--- src/rtl/axi4_lite_register_bank.sv ---
// -----------------------------------------------------------------------------
// axi4_lite_register_bank
//
// AXI4-lite slave register file sitting between the interconnect and a
// peripheral's control/status logic. It supports any register count from 1 to
// 256, byte-strobed writes, and per-register access modes:
//   - read-write (RW)
//   - read-only (RO): the value comes from i_reg_in
//   - write-1-to-clear (W1C): bits are set by hardware through i_hw_set
// If a register is marked both RO and W1C, RO takes priority.
//
// Handshakes go through a small write FSM and a small read FSM. There are no
// channel FIFOs.
//
// Optional feature macro: AXI4_LITE_REG_BANK_SLVERR_EN
//   defined   : out-of-range accesses respond SLVERR (2'b10)
//   undefined : every access responds OKAY (2'b00)
//
// Parameters:
//   N_REGS   register count (1..256)
//   DW       data width (32 or 64)
//   AW       byte address width
//   RO_MASK  bit i set -> register i is read-only
//   W1C_MASK bit i set -> register i is write-1-to-clear
//   RST_VAL  reset value of every RW/W1C register
//
// Ports:
//   i_aclk, i_aresetn                    clock, async active-low reset
//   i_awvalid/o_awready, i_awaddr        write address channel
//   i_wvalid/o_wready, i_wdata, i_wstrb  write data channel
//   o_bvalid/i_bready, o_bresp           write response channel
//   i_arvalid/o_arready, i_araddr        read address channel
//   o_rvalid/i_rready, o_rdata, o_rresp  read data channel
//   o_reg_out   register contents, register i at [i*DW +: DW]
//   i_reg_in    hardware values for RO registers
//   i_hw_set    per-bit set requests for W1C registers
//   o_wr_pulse  one-cycle strobe when register i is committed
//   o_rd_pulse  one-cycle strobe when register i is read (AR handshake)
// -----------------------------------------------------------------------------
module axi4_lite_register_bank #(
   parameter int unsigned        N_REGS   = 16,
   parameter int unsigned        DW       = 32,
   parameter int unsigned        AW       = 12,
   parameter logic [N_REGS-1:0]  RO_MASK  = '0,
   parameter logic [N_REGS-1:0]  W1C_MASK = '0,
   parameter logic [DW-1:0]      RST_VAL  = '0
) (
   input  logic                 i_aclk,
   input  logic                 i_aresetn,
   // write address
   input  logic                 i_awvalid,
   output logic                 o_awready,
   input  logic [AW-1:0]        i_awaddr,
   // write data
   input  logic                 i_wvalid,
   output logic                 o_wready,
   input  logic [DW-1:0]        i_wdata,
   input  logic [DW/8-1:0]      i_wstrb,
   // write response
   output logic                 o_bvalid,
   input  logic                 i_bready,
   output logic [1:0]           o_bresp,
   // read address
   input  logic                 i_arvalid,
   output logic                 o_arready,
   input  logic [AW-1:0]        i_araddr,
   // read data
   output logic                 o_rvalid,
   input  logic                 i_rready,
   output logic [DW-1:0]        o_rdata,
   output logic [1:0]           o_rresp,
   // register side
   output logic [N_REGS*DW-1:0] o_reg_out,
   input  logic [N_REGS*DW-1:0] i_reg_in,
   input  logic [N_REGS*DW-1:0] i_hw_set,
   output logic [N_REGS-1:0]    o_wr_pulse,
   output logic [N_REGS-1:0]    o_rd_pulse
);

   localparam int unsigned SW = DW / 8;
   localparam int unsigned LB = $clog2(SW);
   localparam int unsigned IW = AW - LB;

   localparam logic [1:0] RESP_OKAY = 2'b00;
`ifdef AXI4_LITE_REG_BANK_SLVERR_EN
   localparam logic [1:0] RESP_OOR  = 2'b10;
`else
   localparam logic [1:0] RESP_OOR  = 2'b00;
`endif

   // Write FSM encoding
   localparam logic [1:0] W_IDLE   = 2'd0;
   localparam logic [1:0] W_COMMIT = 2'd1;
   localparam logic [1:0] W_RESP   = 2'd2;

   // Read FSM encoding
   localparam logic R_IDLE = 1'b0;
   localparam logic R_DATA = 1'b1;

   // ---------------------------------------------------------------------------
   // Write path
   // ---------------------------------------------------------------------------
   logic [1:0]        r_wstate;
   logic              r_aw_held;
   logic              r_w_held;
   logic [AW-1:0]     r_awaddr;
   logic [DW-1:0]     r_wdata;
   logic [SW-1:0]     r_wstrb;
   logic [1:0]        r_bresp;

   logic              w_aw_hs;
   logic              w_w_hs;
   logic              w_commit;
   logic [IW-1:0]     w_widx;
   logic [N_REGS-1:0] w_wsel;
   logic              w_wrange;
   logic [DW-1:0]     w_bmask;

   assign o_awready = (r_wstate == W_IDLE) & ~r_aw_held;
   assign o_wready  = (r_wstate == W_IDLE) & ~r_w_held;
   assign o_bvalid  = (r_wstate == W_RESP);
   assign o_bresp   = r_bresp;

   assign w_aw_hs   = i_awvalid & o_awready;
   assign w_w_hs    = i_wvalid & o_wready;
   assign w_commit  = (r_wstate == W_COMMIT);
   assign w_widx    = r_awaddr[AW-1:LB];

   // One-hot decode of the held write address; all-zero when out of range
   always_comb begin
      w_wsel = '0;
      for (int i = 0; i < N_REGS; i++) begin
         w_wsel[i] = (w_widx == IW'(i));
      end
   end
   assign w_wrange = |w_wsel;

   always_comb begin
      w_bmask = '0;
      for (int b = 0; b < SW; b++) begin
         w_bmask[b*8 +: 8] = {8{r_wstrb[b]}};
      end
   end

   assign o_wr_pulse = w_commit ? w_wsel : '0;

   always_ff @(posedge i_aclk or negedge i_aresetn) begin
      if (!i_aresetn) begin
         r_wstate  <= W_IDLE;
         r_aw_held <= 1'b0;
         r_w_held  <= 1'b0;
         r_awaddr  <= '0;
         r_wdata   <= '0;
         r_wstrb   <= '0;
         r_bresp   <= RESP_OKAY;
      end else begin
         case (r_wstate)
            W_IDLE: begin
               if (w_aw_hs) begin
                  r_aw_held <= 1'b1;
                  r_awaddr  <= i_awaddr;
               end
               if (w_w_hs) begin
                  r_w_held <= 1'b1;
                  r_wdata  <= i_wdata;
                  r_wstrb  <= i_wstrb;
               end
               // Counting a same-cycle handshake as held saves a cycle of latency
               if ((r_aw_held | w_aw_hs) && (r_w_held | w_w_hs)) begin
                  r_wstate <= W_COMMIT;
               end
            end
            W_COMMIT: begin
               r_bresp  <= w_wrange ? RESP_OKAY : RESP_OOR;
               r_wstate <= W_RESP;
            end
            W_RESP: begin
               if (i_bready) begin
                  r_aw_held <= 1'b0;
                  r_w_held  <= 1'b0;
                  r_wstate  <= W_IDLE;
               end
            end
            default: r_wstate <= W_IDLE;
         endcase
      end
   end

   // ---------------------------------------------------------------------------
   // Register storage, one slice per register according to its access mode
   // ---------------------------------------------------------------------------
   for (genvar g = 0; g < N_REGS; g++) begin : g_reg
      if (RO_MASK[g]) begin : g_ro
         assign o_reg_out[g*DW +: DW] = i_reg_in[g*DW +: DW];
      end else if (W1C_MASK[g]) begin : g_w1c
         logic [DW-1:0] r_val;
         logic [DW-1:0] w_clr;

         assign w_clr = (w_commit && w_wsel[g]) ? (r_wdata & w_bmask) : '0;

         // Applying the set after the clear lets a coincident hardware set win
         always_ff @(posedge i_aclk or negedge i_aresetn) begin
            if (!i_aresetn) begin
               r_val <= RST_VAL;
            end else begin
               r_val <= (r_val & ~w_clr) | i_hw_set[g*DW +: DW];
            end
         end
         assign o_reg_out[g*DW +: DW] = r_val;
      end else begin : g_rw
         logic [DW-1:0] r_val;

         always_ff @(posedge i_aclk or negedge i_aresetn) begin
            if (!i_aresetn) begin
               r_val <= RST_VAL;
            end else if (w_commit && w_wsel[g]) begin
               r_val <= (r_val & ~w_bmask) | (r_wdata & w_bmask);
            end
         end
         assign o_reg_out[g*DW +: DW] = r_val;
      end
   end

   // ---------------------------------------------------------------------------
   // Read path
   // ---------------------------------------------------------------------------
   logic              r_rstate;
   logic [DW-1:0]     r_rdata;
   logic [1:0]        r_rresp;

   logic              w_ar_hs;
   logic [IW-1:0]     w_ridx;
   logic [N_REGS-1:0] w_rsel;
   logic              w_rrange;
   logic [DW-1:0]     w_rd_val;

   assign o_arready = (r_rstate == R_IDLE);
   assign o_rvalid  = (r_rstate == R_DATA);
   assign o_rdata   = r_rdata;
   assign o_rresp   = r_rresp;

   assign w_ar_hs = i_arvalid & o_arready;
   assign w_ridx  = i_araddr[AW-1:LB];

   always_comb begin
      w_rsel = '0;
      for (int i = 0; i < N_REGS; i++) begin
         w_rsel[i] = (w_ridx == IW'(i));
      end
   end
   assign w_rrange = |w_rsel;

   // o_reg_out already carries i_reg_in for RO slots, so one mux covers all
   // modes. An out-of-range index selects nothing and yields zero.
   always_comb begin
      w_rd_val = '0;
      for (int i = 0; i < N_REGS; i++) begin
         if (w_rsel[i]) begin
            w_rd_val = o_reg_out[i*DW +: DW];
         end
      end
   end

   assign o_rd_pulse = w_ar_hs ? w_rsel : '0;

   always_ff @(posedge i_aclk or negedge i_aresetn) begin
      if (!i_aresetn) begin
         r_rstate <= R_IDLE;
         r_rdata  <= '0;
         r_rresp  <= RESP_OKAY;
      end else begin
         case (r_rstate)
            R_IDLE: begin
               if (w_ar_hs) begin
                  r_rdata  <= w_rd_val;
                  r_rresp  <= w_rrange ? RESP_OKAY : RESP_OOR;
                  r_rstate <= R_DATA;
               end
            end
            R_DATA: begin
               if (i_rready) begin
                  r_rstate <= R_IDLE;
               end
            end
            default: r_rstate <= R_IDLE;
         endcase
      end
   end

   // Inputs that only matter for some register modes, plus ignored address bits
   logic w_unused;
   assign w_unused = ^{i_reg_in, i_hw_set, r_awaddr[LB-1:0], i_araddr[LB-1:0]};

endmodule

--- config.mk ---
export PLATFORM = ihp-sg13g2
export DESIGN_NAME = axi4_lite_register_bank
export DESIGN_NICKNAME = d
export VERILOG_FILES = /design/src/rtl/axi4_lite_register_bank.sv
export SDC_FILE = /design/constraint.sdc
export NUM_CORES = 1
export LEC_CHECK = 0
export BUFFER_PORTS_ARGS = -buffer_cell sg13g2_buf_1
export CAP_MARGIN = 0
export CORE_AREA = 24 24 547 550
export DETAILED_ROUTE_END_ITERATION = 6
export DIE_AREA = 0 0 571 574
export PLACE_DENSITY = 0.44
export SETUP_SLACK_MARGIN = 0.02
export SLEW_MARGIN = 20
export SYNTH_ARGS = -nofsm -noshare
export SYNTH_HDL_FRONTEND = slang
export SYNTH_SLANG_ARGS = --single-unit
export TNS_END_PERCENT = 50
--- constraint.sdc ---
create_clock -name i_aclk -period 1.7 [get_ports i_aclk]
set_clock_uncertainty 0.1 [all_clocks]
set_input_delay 0.085 -clock i_aclk [delete_from_list [all_inputs] [get_ports i_aclk]]
set_output_delay 0.085 -clock i_aclk [all_outputs]
set_load 0.05 [all_outputs]
==> results_dict.tcl, run 1 <==
set metrics [dict create \
    cp_top_family "buffers and inverters" \
    worstMarginPinSlew_ns 0.5197 \
    antenna_found_initial 5 \
    cts_made_buffers 92 \
    grt.total_usage_pct 9.160 \
    synth_warnings 1 \
    grt_pass1_vias 24678 \
    via_per_inst 6.838 \
    row_count 138 \
    vias 23331 \
    cts_tree "built" \
    dr.pass1.iters 5 \
    crit_arrival_ns 2.05 \
    synth_area_per_cell_um2 22.67 \
    crit_path_cell_trace "or4_1, nor3_2, buf_8, nand3b_1, buf_2, nor2_2, buf_8, buf_1, buf_16, nand2_2, buf_4, mux2_1" \
    nWellTaps 0 \
    timing.fmax_ghz 0.5242 \
    hp-class "primary input to flip-flop" \
    slew-limit-headroom_pct 79.27 \
    rsz0062_at_grt "yes" \
    drtIter0Drc 1726 \
    dpl-instance-area_um2 60090 \
    final_nets 4498 \
    synth_seq_cells 595 \
    place_hpwl_um 199200 \
    setup.worst_path.start_class "flip-flop" \
    critPathRequiredTime_ns 1.84 \
    p_leak_uw 13.33 \
    yosysMostFrequentCell "mux2_1" \
    run_status "finished, violations left" \
    synthCells 2226 \
    clkSlewWorstSetupHoldPaths_ns 0.03 \
    drv_slew 0 \
    violations "fanout limit, setup timing" \
    syn2layout_area_growth_pct 33.80 \
    die_w_um 571 \
    dp_slack_ns -0.4346 \
    clockBufferDepth 3 \
    gp_congestion 0.6455 \
    grt_pass1_wl_um 301800 \
    hold_viol_final 0 \
    cp.buffers_inverters 6 \
    ios 1676 \
    ant_nets 0 \
    setup_viol 252 \
    htree_levels 4 \
    clock-sinks 595 \
    wl_per_cell_um 70.01 \
    antenna_cells 0 \
    yosysSeqAreaShare_pct 57.77 \
    critPathMostFrequentCell "buf_8" \
    yosysTopAreaCell "dfrbpq_1" \
    whs_ns 0.1323 \
    grt_max_degree 17 \
    die_y_um 574 \
    cap_violations 0 \
    ys.flop_type "dfrbpq_1" \
    dp.cells 3190 \
    cts_root_buffer "buf_16" \
    synth_cell_types 36 \
    worst_slack_ns -0.2078 \
    finalCriticalPeriod_ns 1.908 \
    stdcell_count 3412 \
    final_util_pct 24.76 \
    drive_gt1_share_pct 17.12 \
    routed_wl_um 238900 \
    initial_core_util_pct 18.51 \
    drc_errors 0 \
    grt-ovfl-total 0 \
    yosysTopAreaCellShare_pct 57.77 \
    min_period_over_period_pct 112.2 \
    critPathMaxStageDelay_ns 0.22 \
    drv_fanout 1 \
    die-area_um2 327800 \
    core-area_um2 272700 \
    synthesis.area_um2 50460 \
    synth_common_cells "mux2_1, dfrbpq_1, a22oi_1, buf_2, buf_1" \
    worst_ir_drop_vdd_mv 11.27 \
    io_buffers 643 \
    critPathKind "flip-flop to flip-flop" \
    critPathCaptureType "flip-flop" \
    power_density_nw_per_um2 600.8 \
    crit_fanout 4 \
    netlist_top_cells_area "dfrbpq_1, mux2_1, a22oi_1" \
    fin_area_um2 67520 \
    clock_latency_ns 0.37 \
    slowest_stage "or4_1" \
]
==> power breakdown <==
group / total, uW / switching [uW] / internal (uW)
sequential: 22000 / 1230 / 20700
clock: 12900 / 4620 / 8300
combinational: 5680 / 3860 / 1820
total: 40600 / 9710 / 30800
==> layout make-up <==
| cell class | count | area (um^2) |
|---|---|---|
| clock inverters | 2 | 16.33 |
| inverters | 38 | 212.3 |
| repair buffers | 1352 | 14990 |
| flip-flops and latches | 595 | 29150 |
| fillers | 18397 | 205200 |
| multi-input cells | 1324 | 18720 |
| clock buffers | 97 | 4400 |
| tie cells | 4 | 29.03 |
==> flip-flops by register name (all words and copies together), names as in the netlist <==
register      count
r_aw_held         1
r_awaddr         10
o_rdata          32
r_w_held          1
r_wstate          2
o_rvalid          1
g.g_rw.r_val    512
r_wstrb           4
r_wdata          32
==> metal layers <==
layer,global-route usage [%],wire length [um],vias up
Metal2,18.05,102000,11846
Metal4,0.1822,5206,46
Metal1,-,-,10818
Metal5,0.06751,962,-
Metal3,18.21,130700,621
==> metrics by stage <==
step           power [uW]  setup TNS [ns]
3_3_place_gp        27330          -13.15
2_1_floorplan       24750          -1.744
6_report            40570          -13.71
4_1_cts             40400          -18.68
3_5_place_dp        27320          -16.43
5_1_grt             41470          -42.54
==> timing repair <==
item	in CTS	in global routing
endpoints found under the setup margin	324	520
gates resized for setup	136	70
pin swaps	14	10
hold buffers	65	0
setup buffers	51	19
hold endpoints to repair	68	0
==> worst register-to-register path, delay by kind of cell, from the launching register on <==
family	cells	stage delay (ns)
buffers and inverters	6	0.69
and+or+nand+nor	5	0.67
DFF	1	0.17
muxes	1	0.14
==> path summary, 6_finish.rpt <==
check	start	to	slack [ns]	depth (start not counted)
max	r_awaddr[8]$_DFFE_PN0P_	g_reg[9].g_rw.r_val[3]$_DFFE_PN0P_	-0.21	12
min	i_araddr[11]	o_rdata[17]$_DFFE_PN0P_	0.13	5
max reg2reg	r_awaddr[8]$_DFFE_PN0P_	g_reg[9].g_rw.r_val[3]$_DFFE_PN0P_	-0.21	12
min reg2reg	o_rdata[25]$_DFFE_PN0P_	o_rdata[25]$_DFFE_PN0P_	0.20	2
max in group asynchronous	i_aresetn	r_wdata[8]$_DFFE_PN0P_	0.54	5
min in group asynchronous	i_aresetn	g_reg[1].g_rw.r_val[13]$_DFFE_PN0P_	0.39	4
==> cell usage in the layout (no fill, tap or decap), types with 33 or more instances in the layout <==
cell           synthesis  routed
a21oi_1               33      33
mux2_1               643     643
dfrbpq_1             595     593
a22oi_1              166     166
o21ai_1               44      44
buf_16                 0     122
nand2_2               16      58
inv_1                 36      36
nand3_1               56      56
buf_4                 19      58
nand2_1               84      42
dlygate4sd3_1          0      65
buf_1                110     896
buf_2                122     125
buf_8                 17     183
nor2_1                73      73
==> cell families (layout without fill, tap and decap cells) <==
logic type | Yosys count | in the layout | share of synthesized area [%]
AND/OR/NAND/NOR | 402 | 402 | 7.264
AO/OA/AOI/OAI | 271 | 271 | 5.730
multiplexers | 651 | 651 | 23.69
other | 1 | 4 | 0.01438
flip-flops | 595 | 595 | 57.77
buffers and inverters | 306 | 1489 | 5.534
Note: power is estimated with default switching activity, not from simulation.
==> run 2, diff against run 1 <==
--- a/config.mk
+++ b/config.mk
@@ -7,8 +7,9 @@
 export LEC_CHECK = 0
+export ABC_AREA = 1
 export BUFFER_PORTS_ARGS = -buffer_cell sg13g2_buf_1
 export CAP_MARGIN = 0
-export CORE_AREA = 24 24 547 550
+export CORE_AREA = 24 24 556 559
 export DETAILED_ROUTE_END_ITERATION = 6
-export DIE_AREA = 0 0 571 574
-export PLACE_DENSITY = 0.44
+export DIE_AREA = 0 0 580 583
+export PLACE_DENSITY = 0.45
 export SETUP_SLACK_MARGIN = 0.02
--- a/constraint.sdc
+++ b/constraint.sdc
@@ -4,2 +4,2 @@
 set_output_delay 0.085 -clock i_aclk [all_outputs]
-set_load 0.05 [all_outputs]
+set_load 0.01 [all_outputs]
==> run 2 against run 1 <==
Net effect:
- the flow still finishes with violations (fanout limit, setup timing)
- first-iteration DRC count up 13%
- total power down 5.0%
- sequential cell count unchanged
- die area up 3.2%
- setup slack better by 0.14 ns
- critical endpoint is now g_reg[8].g_rw.r_val[5]$_DFFE_PN0P_
- largest cell class unchanged
- largest power group unchanged
==> results_dict.tcl, run 2 <==
set metrics [dict create \
    drtIter0Drc 1951 \
    initial_core_util_pct 19.65 \
    routed_wl_um 239200 \
    row_count 140 \
    r2r-start "r_awaddr[8]$_DFFE_PN0P_" \
    syn2layout_area_growth_pct 25.31 \
    rsz0062_at_grt "yes" \
    synth_seq_cells 595 \
    worst_ir_drop_vdd_mv 36.74 \
    drv_fanout 1 \
    slew-limit-headroom_pct 82.35 \
    synth_common_cells "nand2_1, dfrbpq_1, nand3_1, o21ai_1, nor2_1" \
    synth_warnings 1 \
    die_y_um 583 \
    stdcell_count 4522 \
    grt-ovfl-total 0 \
    antenna_found_initial 5 \
    drc_errors 0 \
    multi_input_area_um2 19280 \
    yosysMostFrequentCell "nand2_1" \
    yosysTopAreaCellShare_pct 52.71 \
    p_leak_uw 13.67 \
    tns_ns -2.741 \
    ios 1676 \
    nWellTaps 0 \
    holdPathStages 5 \
    io_buffers 643 \
    largest_reg_flops 512 \
    grt_pass1_wl_um 310400 \
    clock_latency_ns 0.37 \
    place_hpwl_um 203000 \
    violations "fanout limit, setup timing" \
    layout_commonest_cell "buf_1" \
    critPathCaptureType "flip-flop" \
    hp-class "primary input to flip-flop" \
    min_period_over_period_pct 103.8 \
    area.sequential_um2 29160 \
    power_density_nw_per_um2 556.3 \
    cts_made_buffers 92 \
    wl_per_cell_um 52.90 \
    crit_fanout 7 \
    gp_congestion 0.6364 \
    setup.worst_path.start_class "flip-flop" \
    drive_gt1_share_pct 15.53 \
    run_status "finished, violations left" \
    grt_pass1_vias 29090 \
    vias 28827 \
    ant_nets 0 \
    min_from "i_wvalid" \
    fill_cells 19512 \
    startpoint "r_awaddr[8]$_DFFE_PN0P_" \
    synthesis.area_um2 55300 \
    drv_slew 0 \
    die-area_um2 338100 \
    yosysTopAreaCell "dfrbpq_1" \
    htree_levels 4 \
    holdPathEnd "r_wdata[27]$_DFFE_PN0P_" \
    finalCriticalPeriod_ns 1.765 \
    rr_endpoint "g_reg[8].g_rw.r_val[5]$_DFFE_PN0P_" \
    setup_viol 126 \
    die_w_um 580 \
    via_per_inst 6.375 \
    cap_violations 0 \
    grt_max_degree 17 \
    final_cell_mix "buf_1, nand2_1, dfrbpq_1" \
    clock-sinks 595 \
    yosysSeqAreaShare_pct 52.71 \
    clockBufferDepth 3 \
    final_nets 5606 \
    crit_arrival_ns 1.89 \
    clkSlewWorstSetupHoldPaths_ns 0.02 \
    dp.cells 4291 \
    grt.total_usage_pct 8.877 \
    worstMarginPinSlew_ns 0.4426 \
    regMostFlops "g.g_rw.r_val" \
    synth_area_per_cell_um2 17.04 \
    critPathRequiredTime_ns 1.83 \
    ff2ff_setup_slack_ns -0.06 \
    ys.flop_type "dfrbpq_1" \
    synthCells 3245 \
    timing.fmax_ghz 0.5667 \
    dr.pass1.iters 5 \
    critPathKind "flip-flop to flip-flop" \
    cts_tree "built" \
    worst_slack_ns -0.06454 \
    synth_cell_types 28 \
    cts_root_buffer "buf_16" \
    hold_viol_final 0 \
    worstRegToRegCells 14 \
    netlist_top_cells_area "dfrbpq_1, nand3_1, o21ai_1" \
    core-area_um2 281500 \
]
-- run 2: cell count changes in the layout (fill, tap and decap cells not counted), sizes merged, moves of 11 or more --
cell / change
mux2: -635
dlygate4sd3: -11
a221oi: -19
a22oi: -166
nand4: -16
nor2: +70
inv: +46
buf: +150
nor2b: +86
o21ai: +504
nand2: +656
nand3: +492
nand2b: +14
nor4: -16
-- run 2: power breakdown --
part / total (uW) / internal (uW) / switching, uW
Clock: 12900 / 8290 / 4620
Sequential: 20700 / 20200 / 510
Combinational: 4870 / 1340 / 3520
Total: 38500 / 29900 / 8660
-- run 2: worst max-delay path by stage --
stage	cells past startpoint	slack [ns]	to
2_1_floorplan	10	0.44	g_reg[6].g_rw.r_val[23]$_DFFE_PN0P_
4_1_cts	10	-0.23	o_wr_pulse[1]
5_1_grt	10	-0.21	o_wr_pulse[15]
3_3_place_gp	14	-0.09	o_rdata[10]$_DFFE_PN0P_
3_5_place_dp	10	-0.09	o_rdata[16]$_DFFE_PN0P_
6_report	14	-0.06	g_reg[8].g_rw.r_val[5]$_DFFE_PN0P_
-- run 2: cell families after synthesis --
| logic type | synth area share [%] |
|---|---|
| AND/OR/NAND/NOR | 24.81 |
| multiplexers | 0.2986 |
| other | 0.01312 |
| flip-flops | 52.71 |
| AO/OA/AOI/OAI | 9.623 |
| buffers and inverters | 12.55 |
-- run 2: metal layers --
| layer | vias up | wire length (um) | track usage (%) |
|---|---|---|---|
| Metal1 | 13862 | - | - |
| Metal4 | 43 | 6315 | 0.2281 |
| Metal5 | - | 1303 | 0.1412 |
| Metal3 | 721 | 126300 | 17.11 |
| Metal2 | 14201 | 105300 | 18.02 |
-- run 2: what timing repair did --
item | CTS | global route
hold buffers | 54 | 0
setup buffers | 28 | 54
endpoints found under the hold margin | 57 | 0
setup endpoints to repair | 100 | 508
gates resized for setup | 149 | 95
pin swaps | 8 | 7
-- run 2: per-stage QoR --
step                power, uW  cell area, um^2  utilization, %  setup WS, ns  hold WS [ns]
floorplan               22960            55320               -        0.4369       0.05882
global placement        25540            61560           21.87      -0.09254        0.1637
detailed placement      25550            61560           21.87      -0.08888        0.1673
CTS                     38550            68200           24.23       -0.2325       0.04782
global route            39560            69290           24.62       -0.2132       0.07619
finish                  38550            69290           24.62      -0.06454        0.1080
-- run 2: worst max-delay path: stages, from the launching register on --
cell and delay [ns]:
dfrbpq_2 0.18, nor4_2 0.14, nand3_1 0.10, buf_4 0.11, buf_1 0.08, buf_8 0.08
nor3_2 0.11, buf_8 0.11, buf_8 0.07, buf_16 0.07, buf_16 0.07, nand3_1 0.10
buf_8 0.13, buf_4 0.09, o21ai_1 0.08
-- run 2: cell type report --
cell class	count	share of cell area, %
Antenna cell	1	0.007855
Clock buffer	97	6.350
Clock inverter	3	0.02880
Inverter	83	0.7515
Multi-Input combinational cell	2248	27.83
Sequential cell	595	42.08
Tie cell	4	0.04189
Timing Repair Buffer	1491	22.92
==> run 3, diff against run 2 <==
Settings changed: BUFFER_PORTS_ARGS -buffer_cell sg13g2_buf_1 to not set, DONT_BUFFER_PORTS set to 1, PLACE_DENSITY 0.45 to 0.38, SLEW_MARGIN 20 to not set, TNS_END_PERCENT 50 to 20.
==> run 3 against run 2 <==
Net effect:
- the run still ends with fanout limit, setup timing unresolved
- sequential cell count unchanged
- largest cell class unchanged
- critical endpoint is now g_reg[14].g_rw.r_val[13]$_DFFE_PN0P_
- total power increased by 0.52%
- cell area decreased by 4.3%
- via count decreased by 5.6%
- sequential share of layout area increased by 1.9 points
==> results_dict.tcl, run 3 (synthesis results as in run 2) <==
set metrics [dict create \
    dr.pass1.iters 5 \
    metal4_wirelength_um 6714 \
    dp_slack_ns -0.3063 \
    syn2layout_area_growth_pct 19.86 \
    die-area_um2 338100 \
    routed_wl_um 245100 \
    min_period_over_period_pct 111.3 \
    ff2ff_setup_slack_ns -0.19 \
    wirelength_metal2_um 107600 \
    combinationalPowerShare_pct 11.8 \
    sequentialPowerShare_pct 54.3 \
    grt_pass1_vias 26628 \
    hp-class "flip-flop to flip-flop" \
    final_cell_mix "nand2_1, dfrbpq_1, o21ai_1, nand3_1, buf_1" \
    gp_congestion 0.6231 \
    drive_gt1_share_pct 17.97 \
    drv_slew 0 \
    switchingPower_uw 8797 \
    grt_pass1_wl_um 311700 \
    die_y_um 583 \
    run_status "finished, violations left" \
    critPathKind "flip-flop to flip-flop" \
    wl_metal3_um 129700 \
    row_count 140 \
    violations "fanout limit, setup timing" \
    setup_viol 291 \
    critPathRequiredTime_ns 1.83 \
    timing.fmax_ghz 0.5285 \
    fill_cells 19457 \
    worst_ir_drop_vdd_mv 13.99 \
    grt_max_degree 17 \
    clockPowerShare_pct 33.9 \
    multi_input_area_um2 19370 \
    layout_commonest_cell "nand2_1" \
    io_buffers 0 \
    worst_slack_ns -0.1921 \
    critPathCaptureType "flip-flop" \
    core-area_um2 281500 \
    drc_errors 0 \
    drtIter0Drc 2081 \
    crit_fanout 7 \
    vias 27221 \
    power_density_nw_per_um2 584.6 \
    initial_core_util_pct 19.65 \
    area.sequential_um2 29160 \
    final_nets 5082 \
    clockBufferDepth 3 \
    htree_levels 4 \
    slew-limit-headroom_pct 83.75 \
    die_w_um 580 \
    ant_nets 0 \
    place_hpwl_um 205600 \
    wl_per_cell_um 61.33 \
    clock-sinks 595 \
    p_int_uw 29940 \
    drv_fanout 1 \
    largest_reg_flops 512 \
    hold_viol_final 0 \
    grt.total_usage_pct 9.086 \
    ios 1676 \
    via_per_inst 6.812 \
    cap_violations 0 \
    rsz0062_at_grt "yes" \
    clkSlewWorstSetupHoldPaths_ns 0.03 \
    finalCriticalPeriod_ns 1.892 \
    crit_arrival_ns 2.03 \
    p_leak_uw 13.87 \
    worstMarginPinSlew_ns 0.4074 \
    final_util_pct 23.55 \
    stdcell_count 3996 \
    setup.worst_path.start_class "flip-flop" \
    nWellTaps 0 \
    regMostFlops "g.g_rw.r_val" \
    antenna_found_initial 1 \
    cts_made_buffers 92 \
    dp.cells 3720 \
    top_layer_used "Metal5" \
    cts_tree "built" \
    cts_root_buffer "buf_16" \
    switching_share_pct 22.70 \
    grt-ovfl-total 0 \
    clock_latency_ns 0.40 \
]
run 3: changes by cell type in the layout (fill, tap and decap cells not counted), sizes merged:
cell and change:
inv -3, dlygate4sd3 +50, buf -573
run 3: power by group through the flow:
stage	combinational [uW]	clock, uW	sequential, uW
2_1_floorplan	2210	0	20800
3_3_place_gp	4300	0	21200
3_5_place_dp	4300	0	21200
4_1_cts	4570	13200	21100
5_1_grt	5020	13800	21100
6_report	4570	13100	21100
run 3: area by class of cell:
| type | instances | area share (%) |
|---|---|---|
| Sequential cell | 595 | 43.99 |
| Multi-Input combinational cell | 2248 | 29.22 |
| Timing Repair Buffer | 967 | 19.26 |
| Clock buffer | 98 | 6.707 |
| Inverter | 83 | 0.7774 |
| Tie cell | 4 | 0.04380 |
| Antenna cell | 1 | 0.008212 |
run 3: per-stage QoR:
stage,total power [uW],hold WS [ns],TNS [ns],cell area (um^2)
6_report,38750,0.1919,-19.18,66280
5_1_grt,39910,0.009525,-134.23,66270
4_1_cts,38780,0.003498,-7.404,64350
3_5_place_dp,25500,0.08047,-9.766,57570
3_3_place_gp,25500,0.08667,-8.094,57560
2_1_floorplan,22960,0.05882,0,55320
run 3: critical path, stage by stage (launching register included):
cell,delay [ns]
dfrbpq_2,0.19
nor4_2,0.14
nand3_1,0.15
buf_2,0.14
nor3_2,0.11
buf_8,0.13
buf_1,0.09
buf_8,0.08
buf_16,0.07
buf_8,0.07
nand3_1,0.07
buf_4,0.11
buf_8,0.08
buf_1,0.09
o21ai_1,0.09
run 3: layer usage:
layer,up-vias,track usage (%)
Metal5,-,0.07654
Metal4,47,0.2171
Metal3,700,17.56
Metal2,13656,18.48
Metal1,12818,-
run 3: worst paths after layout:
path | from | endpoint | cells after the start
min | r_awaddr[11]$_DFFE_PN0P_ | r_awaddr[11]$_DFFE_PN0P_ | 2
max | r_awaddr[6]$_DFFE_PN0P_ | g_reg[14].g_rw.r_val[13]$_DFFE_PN0P_ | 14
min in group asynchronous | i_aresetn | g_reg[13].g_rw.r_val[16]$_DFFE_PN0P_ | 3
max reg2reg | r_awaddr[6]$_DFFE_PN0P_ | g_reg[14].g_rw.r_val[13]$_DFFE_PN0P_ | 14
min reg2reg | r_awaddr[11]$_DFFE_PN0P_ | r_awaddr[11]$_DFFE_PN0P_ | 2
max in group asynchronous | i_aresetn | g_reg[4].g_rw.r_val[0]$_DFFE_PN0P_ | 6
run 3: repair_timing:
item                                    CTS  global route
hold buffers                             81            23
pin swaps                                 7             4
setup buffers                            23            56
gates resized for setup                 121           145
hold endpoints to repair                 99            24
endpoints found under the setup margin  201           560
